$ cat config.mk
export PLATFORM = ihp-sg13g2
export DESIGN_NAME = bus_xfer_sequencer
export DESIGN_NICKNAME = d
export VERILOG_FILES = /design/src/rtl/bus_xfer_sequencer_pkg.sv /design/src/rtl/bus_xfer_sequencer_req_check.sv /design/src/rtl/bus_xfer_sequencer.sv
export SDC_FILE = /design/constraint.sdc
export NUM_CORES = 1
export LEC_CHECK = 0
export ABC_AREA = 1
export BUFFER_PORTS_ARGS = -buffer_cell sg13g2_buf_2
export CORE_ASPECT_RATIO = 0.6
export CORE_UTILIZATION = 50
export DETAILED_ROUTE_END_ITERATION = 6
export PLACE_DENSITY = 0.82
export SLEW_MARGIN = 15
export SYNTH_ARGS = -nofsm -noshare
export SYNTH_HDL_FRONTEND = slang
export SYNTH_SLANG_ARGS = --single-unit
$ cat constraint.sdc
create_clock -name clk -period 1.2 [get_ports clk]
set_input_delay 0.18 -clock clk [delete_from_list [all_inputs] [get_ports clk]]
set_output_delay 0.18 -clock clk [all_outputs]
set_load 0.01 [all_outputs]
$ cat src/rtl/bus_xfer_sequencer_pkg.sv
// rtl/bus_xfer_sequencer_pkg.sv - shared states, defaults and request field layout for the transfer sequencer
package bus_xfer_sequencer_pkg;

  typedef enum logic [1:0] {
    ST_IDLE = 2'd0,
    ST_SW   = 2'd1,
    ST_ADP  = 2'd2,
    ST_BUSY = 2'd3
  } xfer_state_t;

  localparam int N_DEFAULT          = 4;
  localparam int OUTER_PORT_DEFAULT = 0;
  localparam int MAXLEN_DEFAULT     = 15;

  // Request word layout, LSB first: srcMask, dstMask, size, conv
  function automatic int req_dst_lsb(input int n);
    return n;
  endfunction

  function automatic int req_size_lsb(input int n);
    return 2 * n;
  endfunction

  function automatic int req_conv_bit(input int n, input int maxlen);
    return 2 * n + maxlen;
  endfunction

  // Outer adapter command word is {conv, size} on both the in and out side
  function automatic int outer_cmd_width(input int maxlen);
    return 1 + maxlen;
  endfunction

endpackage

$ cat src/rtl/bus_xfer_sequencer_req_check.sv
// rtl/bus_xfer_sequencer_req_check.sv - combinational validation of an incoming transfer request
module xfer_req_check #(
  parameter int N          = 4,
  parameter int OUTER_PORT = 0,
  parameter int MAXLEN     = 15
) (
  input  logic [N-1:0]      src_mask,
  input  logic [N-1:0]      dst_mask,
  input  logic [MAXLEN-1:0] size,
  output logic              req_ok
);

  localparam logic [N-1:0] ONE = N'(1);

  logic src_one_hot;
  logic dst_nonzero;
  logic outer_zero_size;

  always_comb begin
    src_one_hot     = (src_mask != '0) && ((src_mask & (src_mask - ONE)) == '0);
    dst_nonzero     = (dst_mask != '0);
    // The outer adapters need a word count; the internal ports run on isLast alone
    outer_zero_size = (size == '0) && (src_mask[OUTER_PORT] || dst_mask[OUTER_PORT]);
    req_ok          = src_one_hot && dst_nonzero && !outer_zero_size;
  end

endmodule

$ cat src/rtl/bus_xfer_sequencer.sv
// rtl/bus_xfer_sequencer.sv - issues switch route and outer adapter commands for one transfer, reports done
module bus_xfer_sequencer
  import bus_xfer_sequencer_pkg::*;
#(
  parameter int N          = N_DEFAULT,
  parameter int OUTER_PORT = OUTER_PORT_DEFAULT,
  parameter int MAXLEN     = MAXLEN_DEFAULT
) (
  input  logic                  clk,
  input  logic                  rst,
  input  logic [2*N+MAXLEN:0]   req,
  input  logic                  req_isReady,
  output logic                  req_canReceive,
  output logic [2*N-1:0]        sw_cmd,
  output logic                  sw_cmd_isReady,
  input  logic                  sw_cmd_canReceive,
  output logic [MAXLEN:0]       oin_cmd,
  output logic                  oin_cmd_isReady,
  input  logic                  oin_cmd_canReceive,
  output logic [MAXLEN:0]       oout_cmd,
  output logic                  oout_cmd_isReady,
  input  logic                  oout_cmd_canReceive,
  input  logic [N-1:0]          src_isLast,
  output logic                  done,
  output logic                  err
);

  localparam int DST_LSB  = req_dst_lsb(N);
  localparam int SIZE_LSB = req_size_lsb(N);
  localparam int CONV_BIT = req_conv_bit(N, MAXLEN);
  localparam int CMD_W    = outer_cmd_width(MAXLEN);

  xfer_state_t       state_q, state_d;
  logic [N-1:0]      src_q, src_d;
  logic [N-1:0]      dst_q, dst_d;
  logic [MAXLEN-1:0] size_q, size_d;
  logic              conv_q, conv_d;
  logic              sw_vld_q, sw_vld_d;
  logic              oin_pend_q, oin_pend_d;
  logic              oout_pend_q, oout_pend_d;
  logic              last_seen_q, last_seen_d;
  logic              done_q, done_d;
  logic              err_q, err_d;

  logic [N-1:0]      req_src;
  logic [N-1:0]      req_dst;
  logic [MAXLEN-1:0] req_size;
  logic              req_conv;
  logic              req_ok;
  logic              src_hit;
  logic              need_oin;
  logic              need_oout;

  assign req_src  = req[N-1:0];
  assign req_dst  = req[DST_LSB +: N];
  assign req_size = req[SIZE_LSB +: MAXLEN];
  assign req_conv = req[CONV_BIT];

  xfer_req_check #(
    .N          (N),
    .OUTER_PORT (OUTER_PORT),
    .MAXLEN     (MAXLEN)
  ) u_req_check (
    .src_mask (req_src),
    .dst_mask (req_dst),
    .size     (req_size),
    .req_ok   (req_ok)
  );

  assign src_hit   = |(src_isLast & src_q);
  assign need_oin  = src_q[OUTER_PORT];
  assign need_oout = dst_q[OUTER_PORT];

  always_comb begin
    state_d     = state_q;
    src_d       = src_q;
    dst_d       = dst_q;
    size_d      = size_q;
    conv_d      = conv_q;
    sw_vld_d    = sw_vld_q;
    oin_pend_d  = oin_pend_q;
    oout_pend_d = oout_pend_q;
    last_seen_d = last_seen_q;
    done_d      = 1'b0;
    err_d       = 1'b0;

    case (state_q)
      ST_IDLE: begin
        if (req_isReady) begin
          if (req_ok) begin
            src_d       = req_src;
            dst_d       = req_dst;
            size_d      = req_size;
            conv_d      = req_conv;
            last_seen_d = 1'b0;
            sw_vld_d    = 1'b1;
            state_d     = ST_SW;
          end else begin
            err_d = 1'b1;
          end
        end
      end
      ST_SW: begin
        last_seen_d = last_seen_q | src_hit;
        if (sw_cmd_canReceive) begin
          sw_vld_d    = 1'b0;
          oin_pend_d  = need_oin;
          oout_pend_d = need_oout;
          state_d     = (need_oin || need_oout) ? ST_ADP : ST_BUSY;
        end
      end
      ST_ADP: begin
        // Short transfers can finish on the source side before the adapters take their commands
        last_seen_d = last_seen_q | src_hit;
        if (oin_pend_q && oin_cmd_canReceive) begin
          oin_pend_d = 1'b0;
        end
        if (oout_pend_q && oout_cmd_canReceive) begin
          oout_pend_d = 1'b0;
        end
        if (!oin_pend_d && !oout_pend_d) begin
          state_d = ST_BUSY;
        end
      end
      ST_BUSY: begin
        if (last_seen_q || src_hit) begin
          done_d      = 1'b1;
          last_seen_d = 1'b0;
          state_d     = ST_IDLE;
        end
      end
      default: state_d = ST_IDLE;
    endcase
  end

  always_ff @(posedge clk) begin
    if (rst) begin
      state_q     <= ST_IDLE;
      src_q       <= '0;
      dst_q       <= '0;
      size_q      <= '0;
      conv_q      <= 1'b0;
      sw_vld_q    <= 1'b0;
      oin_pend_q  <= 1'b0;
      oout_pend_q <= 1'b0;
      last_seen_q <= 1'b0;
      done_q      <= 1'b0;
      err_q       <= 1'b0;
    end else begin
      state_q     <= state_d;
      src_q       <= src_d;
      dst_q       <= dst_d;
      size_q      <= size_d;
      conv_q      <= conv_d;
      sw_vld_q    <= sw_vld_d;
      oin_pend_q  <= oin_pend_d;
      oout_pend_q <= oout_pend_d;
      last_seen_q <= last_seen_d;
      done_q      <= done_d;
      err_q       <= err_d;
    end
  end

  assign req_canReceive   = (state_q == ST_IDLE);
  assign sw_cmd           = {dst_q, src_q};
  assign sw_cmd_isReady   = sw_vld_q;
  assign oin_cmd          = CMD_W'({conv_q, size_q});
  assign oin_cmd_isReady  = oin_pend_q;
  assign oout_cmd         = CMD_W'({conv_q, size_q});
  assign oout_cmd_isReady = oout_pend_q;
  assign done             = done_q;
  assign err              = err_q;

endmodule

# After elaboration in Yosys (flattened, before gate mapping)
# Index checks and enable logic that the tools add are counted.
dict set report totals {
  register_bits 32
  latch_bits 0
  ramBits 0
  rom_bits 0
  in_bits 34
  output_inout_bits 46
  mem_count 0
}
dict set report classes {
  add_sub_neg 1
  mul 0
  div_mod_pow 0
  magnitude_cmp 0
  n_eq_ne 8
  shifts 0
  mux 25
  bitwise 6
  n_reduce_logical 29
}
# op count
set op_table {}
lappend op_table {{15-bit zero test} 1}
lappend op_table {{1-bit 2-to-1 mux} 15}
lappend op_table {{2-bit 2-to-1 mux} 5}
lappend op_table {{4-bit AND} 2}
lappend op_table {{2-bit != test (second input constant)} 4}
lappend op_table {{2-bit case mux with 4 select lines} 1}
lappend op_table {{4-bit nonzero test} 2}
lappend op_table {{1-bit logical AND} 7}
lappend op_table {{1-bit case mux with 2 select lines} 3}
lappend op_table {{3-bit AND reduction} 2}
lappend op_table {{5-bit AND reduction} 1}
lappend op_table {{2-bit == test (second input constant)} 2}
lappend op_table {{4-bit zero test} 1}
lappend op_table {{4-bit AND reduction} 1}
lappend op_table {{2-bit nonzero test} 2}
lappend op_table {{2-bit OR reduction} 2}
lappend op_table {{4-bit OR reduction} 1}
lappend op_table {{4-bit by 1-bit subtractor with 4-bit output (second input constant)} 1}
lappend op_table {{1-bit zero test} 3}
lappend op_table {{1-bit logical OR} 3}
lappend op_table {{1-bit inverter} 3}
lappend op_table {{1-bit case mux with 3 select lines} 1}
lappend op_table {{3-bit OR reduction} 1}
lappend op_table {{2-bit by 1-bit == test with 1-bit output (second input constant)} 1}
lappend op_table {{other kinds (4)} 4}

# Depth between registers and ports, before layout
# Gate-level depths: netlist of the first run.
dict set report logic_depth {
  word_depth 9
  ltp_mapped 10
  depth_no_buf 10
}

# Hierarchy
# Synthesis of the first run repeated with hierarchy kept, for this count alone.
dict set report unflattened {
  cells_unflattened 223
  hier_area_um2 3333.1
}
# mod n_inst cells_each area_each_um2
set modules_own_cells {}
lappend modules_own_cells {bus_xfer_sequencer 1 195 3093.6}
lappend modules_own_cells {xfer_req_check 1 28 239.5}

# Least setup slack after synthesis of the first run
# OpenSTA, ideal clock, no wires.
dict set report synth_timing {
  path_kind {input -> register}
  start {input port req[0]}
  end {register size_q[10]}
  setup_time_ps 123
  arrival_time_ps 954
  required_time_ps 1077
  path_slack_ps 123
  stages 10
  path_cell_list {nor2_2 -> nand2_1 -> nand2_1 -> nand2_2 -> nor2_2 -> nand3_1 -> nor2_2 -> buf_8 -> buf_16 -> a21oi_2}
}
dict set report synth_via {
  elab_chain_cells 7
  elab_cells_between_ends 11
}
# element line_no
set synth_lines {}
lappend synth_lines {{start, declared} bus_xfer_sequencer.sv:11} ;# input logic [2*N+MAXLEN:0] req,
lappend synth_lines {{4-bit by 1-bit subtractor with 4-bit output} bus_xfer_sequencer_req_check.sv:20} ;# src_one_hot = (src_mask != '0) && ((src_mask & (src_mask - ONE)) == '0);
lappend synth_lines {{4-bit AND} bus_xfer_sequencer_req_check.sv:20}
lappend synth_lines {{4-bit zero test} bus_xfer_sequencer_req_check.sv:20}
lappend synth_lines {{1-bit logical AND} bus_xfer_sequencer_req_check.sv:20}
lappend synth_lines {{1-bit logical AND} bus_xfer_sequencer_req_check.sv:24} ;# req_ok = src_one_hot && dst_nonzero && !outer_zero_size;
lappend synth_lines {{1-bit logical AND *} bus_xfer_sequencer_req_check.sv:24}
lappend synth_lines {{3-bit AND reduction (no line) *} n/a}
lappend synth_lines {{end signal, assigned} bus_xfer_sequencer.sv:153} ;# size_q <= size_d;
lappend synth_lines {{end, declared} bus_xfer_sequencer.sv:36} ;# logic [MAXLEN-1:0] size_q, size_d;
# Mark *: on every way between the ends. The rest lies on a longest branch, timed or not.
# A chain may end at the register's enable or synchronous reset.

# Final worst setup path of the first run
dict set report layout_timing {
  start {input port req[0]}
  end {register size_q[13]}
}
# Same word-level chain as after synthesis.

==> run_results.csv, run 1 <==
group,metric,value,unit
die,fp.dieArea,0.0135,mm²
power,p_leak,146,nW
routing,num_vias,1604,
global_routing,track_usage,0.0736,
routing,first_iter_violations,93,
cts,clkTransAtPathRegs,0.04,ns
power,combPwrFrac,0.235,
cts,cts.sinks,32,
cells_and_area,final_cell_mix,"80 x buf_2, 32 x dfrbpq_1, 32 x tiehi",
global_routing,grt_pass1_vias,1709,
setup_path,crit_slowest_cell,"buf_4",
global_routing,grt_overflow,0,
power,p_per_area,691,mW/mm²
cells_and_area,area_delta_synth_final,32.5,%
die,die_x,139,µm
sta,fin_hold_ws,0.113,ns
setup_path,crit_path_start_kind,"input port",
routing,first_pass_iters,4,
setup_path,crit_path_max_fanout,8,
cts,clk_latency,0.22,ns
setup_path,rr_startpoint,"state_q[1]$_SDFFE_PP0P_",
cts,cts_tree,"built",
synthesis,yosysWarningCount,1,
synthesis,syn_avg_cell_area,15.6,µm²
routing,wl_per_cell,21.6,µm
run_status,status,"finished, final reports clean",
die,dieHeight,97.1,µm
power,pwr-share-seq,0.590,
sta,grt_setup_unrepaired,"false",
synthesis,synth_area,0.00322,mm²
setup_path,path_class,"in2reg",
routing,wl,6990,µm
setup_path,slowest_delay,0.14,ns
power,intPower,0.00224,W
die,nWellTaps,0,
min_path,min_path_type,"in2reg",
synthesis,synth_mux_area_frac,0,
sta,fin_crit_sh,0.902,
synthesis,synth-simple-area-share,0.144,
global_routing,grt_pass1_wl,10800,µm
sta,drv_fanout,0,
synthesis,netlist_instances,206,
sta,hold_viol,0,
cts,cts_buffer_depth,2,
sta,slew_headroom,0.895,
routing,drc,0,
setup_path,crit_arrival,1.18,ns
synthesis,yosysTopAreaCellShare,0.488,
synthesis,synth_seq_cells,32,
placed_design,dp_hpwl,5820,µm
cells_and_area,n_antenna_cell,0,
sta,tightest_slew,0.264,ns
sta,fin_ws,0.117,ns
placed_design,place_area,0.00412,mm²
synthesis,synth_area_leaders,"dfrbpq_1 49%, a21oi_2 11%, o21ai_1 7.3%",
sta,maxSlewViolCount,0,
synthesis,yosysTopAreaCell,"dfrbpq_1",
global_routing,antenna_found_initial,0,
die,rows,16,
setup_path,cp_cell_sequence,"buf_2 -> nor2_2 -> nand2_1 -> nand2_1 -> nand2_2 -> nor2_2 -> nand3_1 -> nor2_2 -> buf_4 -> buf_8 -> o21ai_1 -> a21oi_2",
cells_and_area,drive_gt1_frac,0.395,
global_routing,grt_max_degree,9,
setup_path,crit_path_end_kind,"register",
setup_path,crit_path_start,"req[0]",
power,switching_share,0.239,
die,fp.coreArea,0.00624,mm²
sta,final-setup-viol-count,0,
cts,numCtsBuffers,9,
cts,clock-root-buffer,"buf_4",
sta,period_needed,1.08,ns
synthesis,synth_xor_area_frac,0.00451,
cells_and_area,layout_commonest_cell,"buf_2",
cells_and_area,nets,360,
min_path,holdCritStartpoint,"rst",
setup_path,cpMostUsedCell,"nor2_2",
synthesis,seq_area_frac_synth,0.488,
placed_design,io_buffer_count,79,
placed_design,dp.cells,315,
power,p_switching,0.000702,W
cts,h-tree-depth,3,
job,cap_violations,0,
placed_design,dpl_worst_slack,-0.0897,ns
power,finalPower,0.00294,W
sta,fmax,0.924,GHz
synthesis,ys_types,23,
setup_path,critPathRequiredTime,1.29,ns
cells_and_area,fin_area,0.00426,mm²
sta,fin_skew,0.00414,ns
power,vdd_drop_max,6.03,mV
power,pwr-share-clk,0.175,
routing,vias_per_cell,4.95,
die,io_pins,80,
routing,ant_nets,0,
synthesis,synth_comb_area_leader,"compound AO/OA/AOI/OAI gates",
cells_and_area,fin_cells,324,
die,start_util,0.515,
synthesis,synth-compound-area-share,0.212,
placed_design,place_congestion,0.543,
## power groups by stage
stage / Combinational [W] / Clock [W] / Sequential [W]
2_1_floorplan: 0.000406 / 0 / 0.00176
3_3_place_gp: 0.000659 / 0 / 0.00175
3_5_place_dp: 0.000681 / 0 / 0.00175
4_1_cts: 0.000688 / 0.000528 / 0.00174
5_1_grt: 0.000761 / 0.000575 / 0.00175
6_report: 0.000691 / 0.000515 / 0.00174
## cells by family after synthesis
family                    count (synthesis)
and+or+nand+nor                          55
other                                     1
buffers and inverters                    57
DFF                                      32
xor gates and xnor gates                  1
AOI/OAI and AO/OA                        60
## per-stage QoR
step | TNS, ns | util
6_report | 0 | 0.683
4_1_cts | 0 | 0.681
2_1_floorplan | 0 | -
3_3_place_gp | 0 | 0.660
3_5_place_dp | -1.04 | 0.660
5_1_grt | 0 | 0.683
## synth_stat cells (all sizes together)
master and instances:
inv 32, a21oi 33, buf 25, nor2 16
nand4 2, nor3 5, nand2 18, nand2b 1
nand3 10, tiehi 1, a221oi 1, o21ai 26
nor2b 3, dfrbpq 32, xnor2 1
## layout make-up
type | instances | area (µm²)
timing repair buffer | 103 | 989
fill | 336 | 1980
tie | 32 | 232
multi-input combinational | 116 | 1160
inverter | 32 | 176
sequential | 32 | 1570
clock buffer | 9 | 131
## critical path, delay by kind of cell
kind	cells	cell delay, ns
buffers and inverters	3	0.32
AO/OA/AOI/OAI	2	0.17
AND/OR/NAND/NOR	7	0.52
## sequential cells by signal, indices dropped and copies added, names as in the netlist, 2 cells and up
name and flops:
state_q 2, size_q 15, src_q 4, dst_q 4
## timing repair
item                                    4_1_cts  5_1_grt
setup buffers                                 0        0
endpoints found under the setup margin        0        2
hold buffers                                  0        0
resized for setup                             0        1
hold endpoints to repair                      0        0
## layer usage
layer	vias to the layer above	GRT usage	share of wire	wire (µm)
Metal3	27	0.127	0.48	3350
Metal4	0	0.00180	0.016	113
Metal1	882	-	-	-
Metal5	-	0	0	0
Metal2	695	0.171	0.50	3530
## worst paths after layout
path	to	slack [ns]	cells after the start
max	size_q[13]$_SDFFE_PP0P_	0.12	12
min	last_seen_q$_SDFFE_PP0P_	0.11	2
max reg2reg	state_q[0]$_SDFFE_PP0P_	0.12	8
min reg2reg	sw_cmd_isReady$_SDFFE_PP0P_	0.31	2
Power figures use the tool's default switching activity.
==> run 2, diff against run 1 <==
--- a/config.mk
+++ b/config.mk
@@ -10,6 +10,7 @@
 export CORE_ASPECT_RATIO = 0.6
 export CORE_UTILIZATION = 50
 export DETAILED_ROUTE_END_ITERATION = 6
+export GPL_TIMING_DRIVEN = 0
 export PLACE_DENSITY = 0.82
 export SLEW_MARGIN = 15
 export SYNTH_ARGS = -nofsm -noshare
==> constraint.sdc (replaced) <==
create_clock -name clk -period 1 [get_ports clk]
set_input_delay 0.15 -clock clk [delete_from_list [all_inputs] [get_ports clk]]
set_output_delay 0.15 -clock clk [all_outputs]
set_load 0.01 [all_outputs]
==> run 2 against run 1 <==
  * The run now ends with setup timing unresolved
  * Sequential share of layout area is 4.0 points lower
  * Critical path depth is 2 higher
  * Global-route usage is 0.86 points higher
  * Setup slack worse by 0.27 ns
  * Die area stayed put
  * Hold slack worse by 0.036 ns
==> run_results.csv, run 2 (synthesis gave the netlist of run 1 again) <==
group,metric,value,unit
global_routing,grt_pass1_vias,1876,
cells_and_area,largest-register,"size_q",
routing,wl_metal4,285,µm
cells_and_area,largest_register_ffs,15,
global_routing,grt_pass1_wl,12000,µm
routing,wl_metal3,3690,µm
die,fp.coreArea,0.00624,mm²
cells_and_area,area_delta_synth_final,49.0,%
cts,clk_latency,0.22,ns
cells_and_area,nets,386,
setup_path,endpoint,"size_q[1]$_SDFFE_PP0P_",
min_path,min_path_type,"in2reg",
die,nWellTaps,0,
cells_and_area,drive_gt1_frac,0.431,
cells_and_area,n_antenna_cell,0,
sta,fin_crit_sh,1.15,
cts,clock-root-buffer,"buf_4",
cts,clkTransAtPathRegs,0.04,ns
placed_design,io_buffer_count,79,
setup_path,crit_path_start,"req[0]",
setup_path,crit_path_start_kind,"input port",
sta,maxSlewViolCount,0,
setup_path,critPathRequiredTime,1.10,ns
die,fp.dieArea,0.0135,mm²
setup_path,cp_cell_sequence,"buf_16 -> nor2_2 -> nor2_2 -> nor2b_2 -> nand2_2 -> nor2_2 -> nand3_1 -> nor2_2 -> buf_2 -> buf_8 -> buf_16 -> buf_16 -> buf_16 -> a21oi_2",
routing,num_vias,1704,
cts,h-tree-depth,3,
power,p_leak,131,nW
sta,fin_ws,-0.154,ns
run_status,status,"complete, but fails checks",
die,dieHeight,97.1,µm
power,pwr-share-seq,0.562,
sta,drv_fanout,0,
global_routing,track_usage,0.0822,
setup_path,reg2reg_slack,-0.05,ns
cts,cts_tree,"built",
power,pwr-share-clk,0.166,
min_path,holdCritStartpoint,"rst",
sta,period_needed,1.15,ns
sta,final-setup-viol-count,27,
routing,wl,7790,µm
cells_and_area,largestRegisters,"size_q: 15 flops, dst_q: 4 flops, src_q: 4 flops",
sta,grt_setup_unrepaired,"true",
power,vdd_drop_max,8.94,mV
global_routing,use_metal2,0.194,
setup_path,r2r-end,"size_q[1]$_SDFFE_PP0P_",
cells_and_area,final_cell_mix,"83 x buf_2, 32 x tiehi, 31 x buf_1",
cts,numCtsBuffers,9,
sta,tightest_slew,0.208,ns
routing,first_iter_violations,105,
setup_path,crit_path_max_fanout,8,
setup_path,crit_path_end_kind,"register",
setup_path,crit_slowest_cell,"nand3_1",
die,die_x,139,µm
power,switching_share,0.240,
setup_path,slowest_delay,0.14,ns
placed_design,place_congestion,0.538,
cells_and_area,layout_commonest_cell,"buf_2",
sta,fin_skew,0.00342,ns
power,p_per_area,778,mW/mm²
setup_path,path_class,"in2reg",
run_status,violations,"setup timing",
global_routing,grt_overflow,0,
power,combPwrFrac,0.272,
placed_design,dp_hpwl,5930,µm
global_routing,metal4_usage,0,
cells_and_area,fin_util,0.767,
placed_design,dpl_worst_slack,-0.835,ns
power,intPower,0.00283,W
setup_path,reg2regPathDepth,9,
routing,drc,0,
cts,cts_buffer_depth,2,
routing,vias_per_cell,4.87,
global_routing,grt-busiest-layer,"Metal2",
routing,drt-metal2-wl,3820,µm
routing,ant_nets,0,
routing,first_pass_iters,4,
global_routing,antenna_found_initial,0,
cells_and_area,n_fill_cell,285,
setup_path,rr_startpoint,"state_q[1]$_SDFFE_PP0P_",
die,start_util,0.515,
sta,fmax,0.867,GHz
global_routing,gr-usage-metal3,0.142,
power,p_switching,0.000894,W
sta,hold_viol,0,
die,rows,16,
cts,cts.sinks,32,
sta,slew_headroom,0.917,
job,cap_violations,0,
die,io_pins,80,
routing,wl_per_cell,22.2,µm
sta,fin_hold_ws,0.0770,ns
global_routing,grt_max_degree,9,
setup_path,crit_arrival,1.25,ns
==> run 2: cell count changes in the layout (fill, tap and decap cells not counted), sizes merged <==
cell	change
buf	+26
==> run 2: critical path: cells and delay by family <==
kind / cells / cell delay, ns
AO/OA/AOI/OAI: 1 / 0.05
AND/OR/NAND/NOR: 7 / 0.60
buffers and inverters: 6 / 0.44
==> run 2: worst min-delay path by stage <==
stage | endpoint | slack [ns] | cells after the start
detailed placement | sw_cmd_isReady$_SDFFE_PP0P_ | 0.30 | 2
CTS | sw_cmd_isReady$_SDFFE_PP0P_ | 0.07 | 2
finish | sw_cmd_isReady$_SDFFE_PP0P_ | 0.08 | 2
floorplan | sw_cmd_isReady$_SDFFE_PP0P_ | 0.20 | 1
global route | sw_cmd_isReady$_SDFFE_PP0P_ | 0.06 | 2
global placement | sw_cmd_isReady$_SDFFE_PP0P_ | 0.29 | 2
==> run 2: area by class of cell <==
cell class / instances / area, µm² / share of cell area
Buffer: 22 / 236 / 0.0492
Timing Repair Buffer: 107 / 1240 / 0.259
Tie cell: 32 / 232 / 0.0485
Clock buffer: 9 / 131 / 0.0273
Sequential cell: 32 / 1570 / 0.328
Inverter: 32 / 180 / 0.0375
Multi-Input combinational cell: 116 / 1200 / 0.250
==> run 2: metal layers <==
layer	share of wire	up-vias
Metal5	0	-
Metal4	0.037	0
Metal3	0.47	51
Metal2	0.49	716
Metal1	-	937
==> run 2: repair_timing <==
item,4_1_cts,5_1_grt
pin swaps,16,18
hold buffers,0,0
setup endpoints to repair,26,29
setup buffers,24,5
gates resized for setup,40,7
==> run 2: metrics by stage <==
step / TNS, ns / instances / total power [W] / cell area [µm²]
2_1_floorplan: -1.00 / 237 / 0.00260 / 3440
3_3_place_gp: -5.57 / 316 / 0.00290 / 4160
3_5_place_dp: -14.84 / 324 / 0.00294 / 4220
4_1_cts: -1.13 / 351 / 0.00372 / 4760
5_1_grt: -4.46 / 350 / 0.00390 / 4790
6_report: -2.87 / 350 / 0.00372 / 4790
==> run 2: power groups by stage <==
| stage | clock [W] | sequential, W | combinational, W |
|---|---|---|---|
| floorplan | 0 | 0.00211 | 0.000488 |
| global placement | 0 | 0.00210 | 0.000807 |
| detailed placement | 0 | 0.00210 | 0.000840 |
| CTS | 0.000636 | 0.00209 | 0.000988 |
| global route | 0.000688 | 0.00211 | 0.00110 |
| finish | 0.000617 | 0.00209 | 0.00101 |
==> run 3, diff against run 2 <==
--- a/config.mk
+++ b/config.mk
@@ -5,7 +5,6 @@
 export SDC_FILE = /design/constraint.sdc
 export NUM_CORES = 1
 export LEC_CHECK = 0
-export ABC_AREA = 1
 export BUFFER_PORTS_ARGS = -buffer_cell sg13g2_buf_2
 export CORE_ASPECT_RATIO = 0.6
 export CORE_UTILIZATION = 50
==> run 3 against run 2 <==
  * The flow still finishes with violations (setup timing)
  * Setup slack improved by 0.062 ns
  * Register-to-register slack worse by 0.03 ns
  * Sequential share of layout area down 0.66 points
  * First-iteration DRC count grew 88%
  * Clock skew grew 0.00083 ns
  * Non-clock buffer count fell by 5
  * Synthesized cell count decreased by 9.2%
  * Cell count shrank 7.1%
  * Sequential cell count did not move
  * Routed wire length rose by 4.7%
  * Sequential power is 13% lower
  * Utilization rose by 1.6 points
  * Largest cell class unchanged
  * Highest routed layer unchanged
==> run_results.csv, run 3 <==
group,metric,value,unit
run_status,status,"complete, but fails checks",
run_status,violations,"setup timing",
placed_design,place_congestion,0.562,
die,fp.dieArea,0.0135,mm²
routing,num_vias,1680,
cts,cts_hold_buf,0,
sta,slew_headroom,0.886,
synthesis,netlist_instances,187,
die,rows,16,
cells_and_area,drive_gt1_frac,0.489,
global_routing,grt_overflow,0,
global_routing,grt_max_degree,9,
routing,vias_per_cell,5.17,
job,cap_violations,0,
cts,cts_buffer_depth,2,
die,io_pins,80,
die,dieHeight,97.2,µm
cells_and_area,largest-register,"size_q",
setup_path,crit_path_end_kind,"register",
setup_path,crit_path_max_fanout,8,
cts,clk_latency,0.23,ns
power,vdd_drop_max,6.10,mV
setup_path,critPathRequiredTime,1.10,ns
routing,wl_per_cell,25.1,µm
min_path,min_path_type,"in2reg",
synthesis,yosysWarningCount,1,
synthesis,synth_area_leaders,"dfrbpq_1 49%, a21oi_2 11%, nand2b_1 7.6%",
synthesis,synthTopCellsByCount,"32 x dfrbpq_1, 29 x nand2_1, 27 x nand2b_1",
sta,fin_crit_sh,1.09,
cells_and_area,layout_commonest_cell,"buf_2",
die,start_util,0.517,
global_routing,grt_pass1_vias,1826,
routing,drt-metal2-wl,4060,µm
placed_design,io_buffer_count,79,
routing,drc,0,
routing,ant_nets,0,
synthesis,yosysTopAreaCell,"dfrbpq_1",
cells_and_area,largestRegisters,"size_q: 15 flops, dst_q: 4 flops, src_q: 4 flops",
cells_and_area,n_antenna_cell,0,
synthesis,ys_types,29,
cts,h-tree-depth,3,
sta,drv_fanout,0,
synthesis,seq_area_frac_synth,0.486,
cts,numCtsBuffers,9,
sta,fmax,0.916,GHz
setup_path,crit_path_start_kind,"input port",
die,fp.coreArea,0.00624,mm²
synthesis,synth_seq_cells,32,
cts,cts_tree,"built",
sta,period_needed,1.09,ns
synthesis,synth_most_common_cell,"dfrbpq_1",
routing,wl_metal3,3770,µm
cells_and_area,fin_area,0.00489,mm²
cts,clkTransAtPathRegs,0.04,ns
sta,hold_viol,0,
sta,fin_skew,0.00425,ns
global_routing,grt_pass1_wl,12300,µm
synthesis,syn_avg_cell_area,17.2,µm²
routing,first_iter_violations,197,
routing,first_pass_iters,4,
routing,wl_metal4,320,µm
sta,fin_ws,-0.0923,ns
placed_design,dpl_worst_slack,-0.461,ns
cts,cts.sinks,32,
power,p_per_area,601,mW/mm²
cells_and_area,nets,361,
sta,tightest_slew,0.285,ns
placed_design,dp_hpwl,5970,µm
placed_design,place_area,0.00424,mm²
cells_and_area,area_delta_synth_final,51.6,%
die,die_x,139,µm
cells_and_area,final_cell_mix,"79 x buf_2, 32 x tiehi, 30 x dfrbpq_1",
die,nWellTaps,0,
global_routing,antenna_found_initial,0,
setup_path,reg2reg_slack,-0.08,ns
sta,final-setup-viol-count,26,
sta,grt_setup_unrepaired,"true",
cts,clock-root-buffer,"buf_4",
synthesis,synth_area,0.00322,mm²
synthesis,yosysTopAreaCellShare,0.486,
routing,wl,8150,µm
setup_path,path_class,"in2reg",
sta,maxSlewViolCount,0,
cells_and_area,largest_register_ffs,15,
global_routing,track_usage,0.0849,
setup_path,crit_arrival,1.19,ns
power,p_leak,133,nW
synthesis,synth_ff_type,"dfrbpq_1",
run 3: where the power goes:
| group | total, W | internal (W) | switching (W) |
|---|---|---|---|
| combinational | 0.000498 | 0.000281 | 0.000216 |
| sequential | 0.00182 | 0.00180 | 0.0000230 |
| clock | 0.000617 | 0.000328 | 0.000289 |
run 3: path summary, 6_finish.rpt:
kind	startpoint	to	cells after the start
max reg2reg	state_q[1]$_SDFFE_PP0P_	size_q[2]$_SDFFE_PP0P_	8
max	req[8]	size_q[13]$_SDFFE_PP0P_	9
min	req[11]	size_q[3]$_SDFFE_PP0P_	3
min reg2reg	dst_q[1]$_SDFFE_PP0P_	dst_q[1]$_SDFFE_PP0P_	2
run 3: area by class of cell:
type	count	area, µm²
flip-flops and latches	32	1570
multi-input cells	126	1400
fillers	248	1350
repair buffers	98	1150
plain buffers	26	396
tie cells	32	232
clock buffers	9	131
inverters	2	10.9
run 3: per-layer routing:
metal,track usage,share of wire,vias up
Metal3,0.140,0.46,55
Metal4,0,0.039,0
Metal2,0.210,0.50,740
Metal5,0,0,-
Metal1,-,-,885
run 3: per-stage QoR:
| stage | hold slack, ns | std cells | TNS [ns] | total power (W) | utilization |
|---|---|---|---|---|---|
| global route | 0.0768 | 325 | -3.46 | 0.00304 | 0.783 |
| global placement | 0.293 | 297 | -6.86 | 0.00218 | 0.668 |
| floorplan | 0.240 | 218 | -0.488 | 0.00204 | - |
| detailed placement | 0.296 | 307 | -10.97 | 0.00220 | 0.680 |
| finish | 0.0930 | 325 | -1.93 | 0.00294 | 0.783 |
| CTS | 0.0981 | 326 | -2.85 | 0.00290 | 0.766 |
run 3: kinds of logic (layout without fill, tap and decap cells):
logic type / after synthesis / after routing / share of synthesized area
flip-flops: 32 / 32 / 0.486
AND/OR/NAND/NOR: 85 / 85 / 0.236
XOR/XNOR: 1 / 1 / 0.00450
AO/OA/AOI/OAI: 40 / 40 / 0.159
other: 1 / 32 / 0.00225
buffers and inverters: 28 / 135 / 0.113
run 3: critical path, cell delays in order:
cell and delay (ns):
buf_2 0.07, nor4_2 0.15, and4_1 0.21, a221oi_1 0.13, buf_8 0.14, buf_16 0.08, buf_16 0.07, nand2b_1 0.10
a21oi_2 0.07
run 3: what timing repair did:
item | CTS | global route
pin swaps | 10 | 9
endpoints found under the setup margin | 26 | 30
resized for setup | 50 | 16
setup buffers | 10 | 3
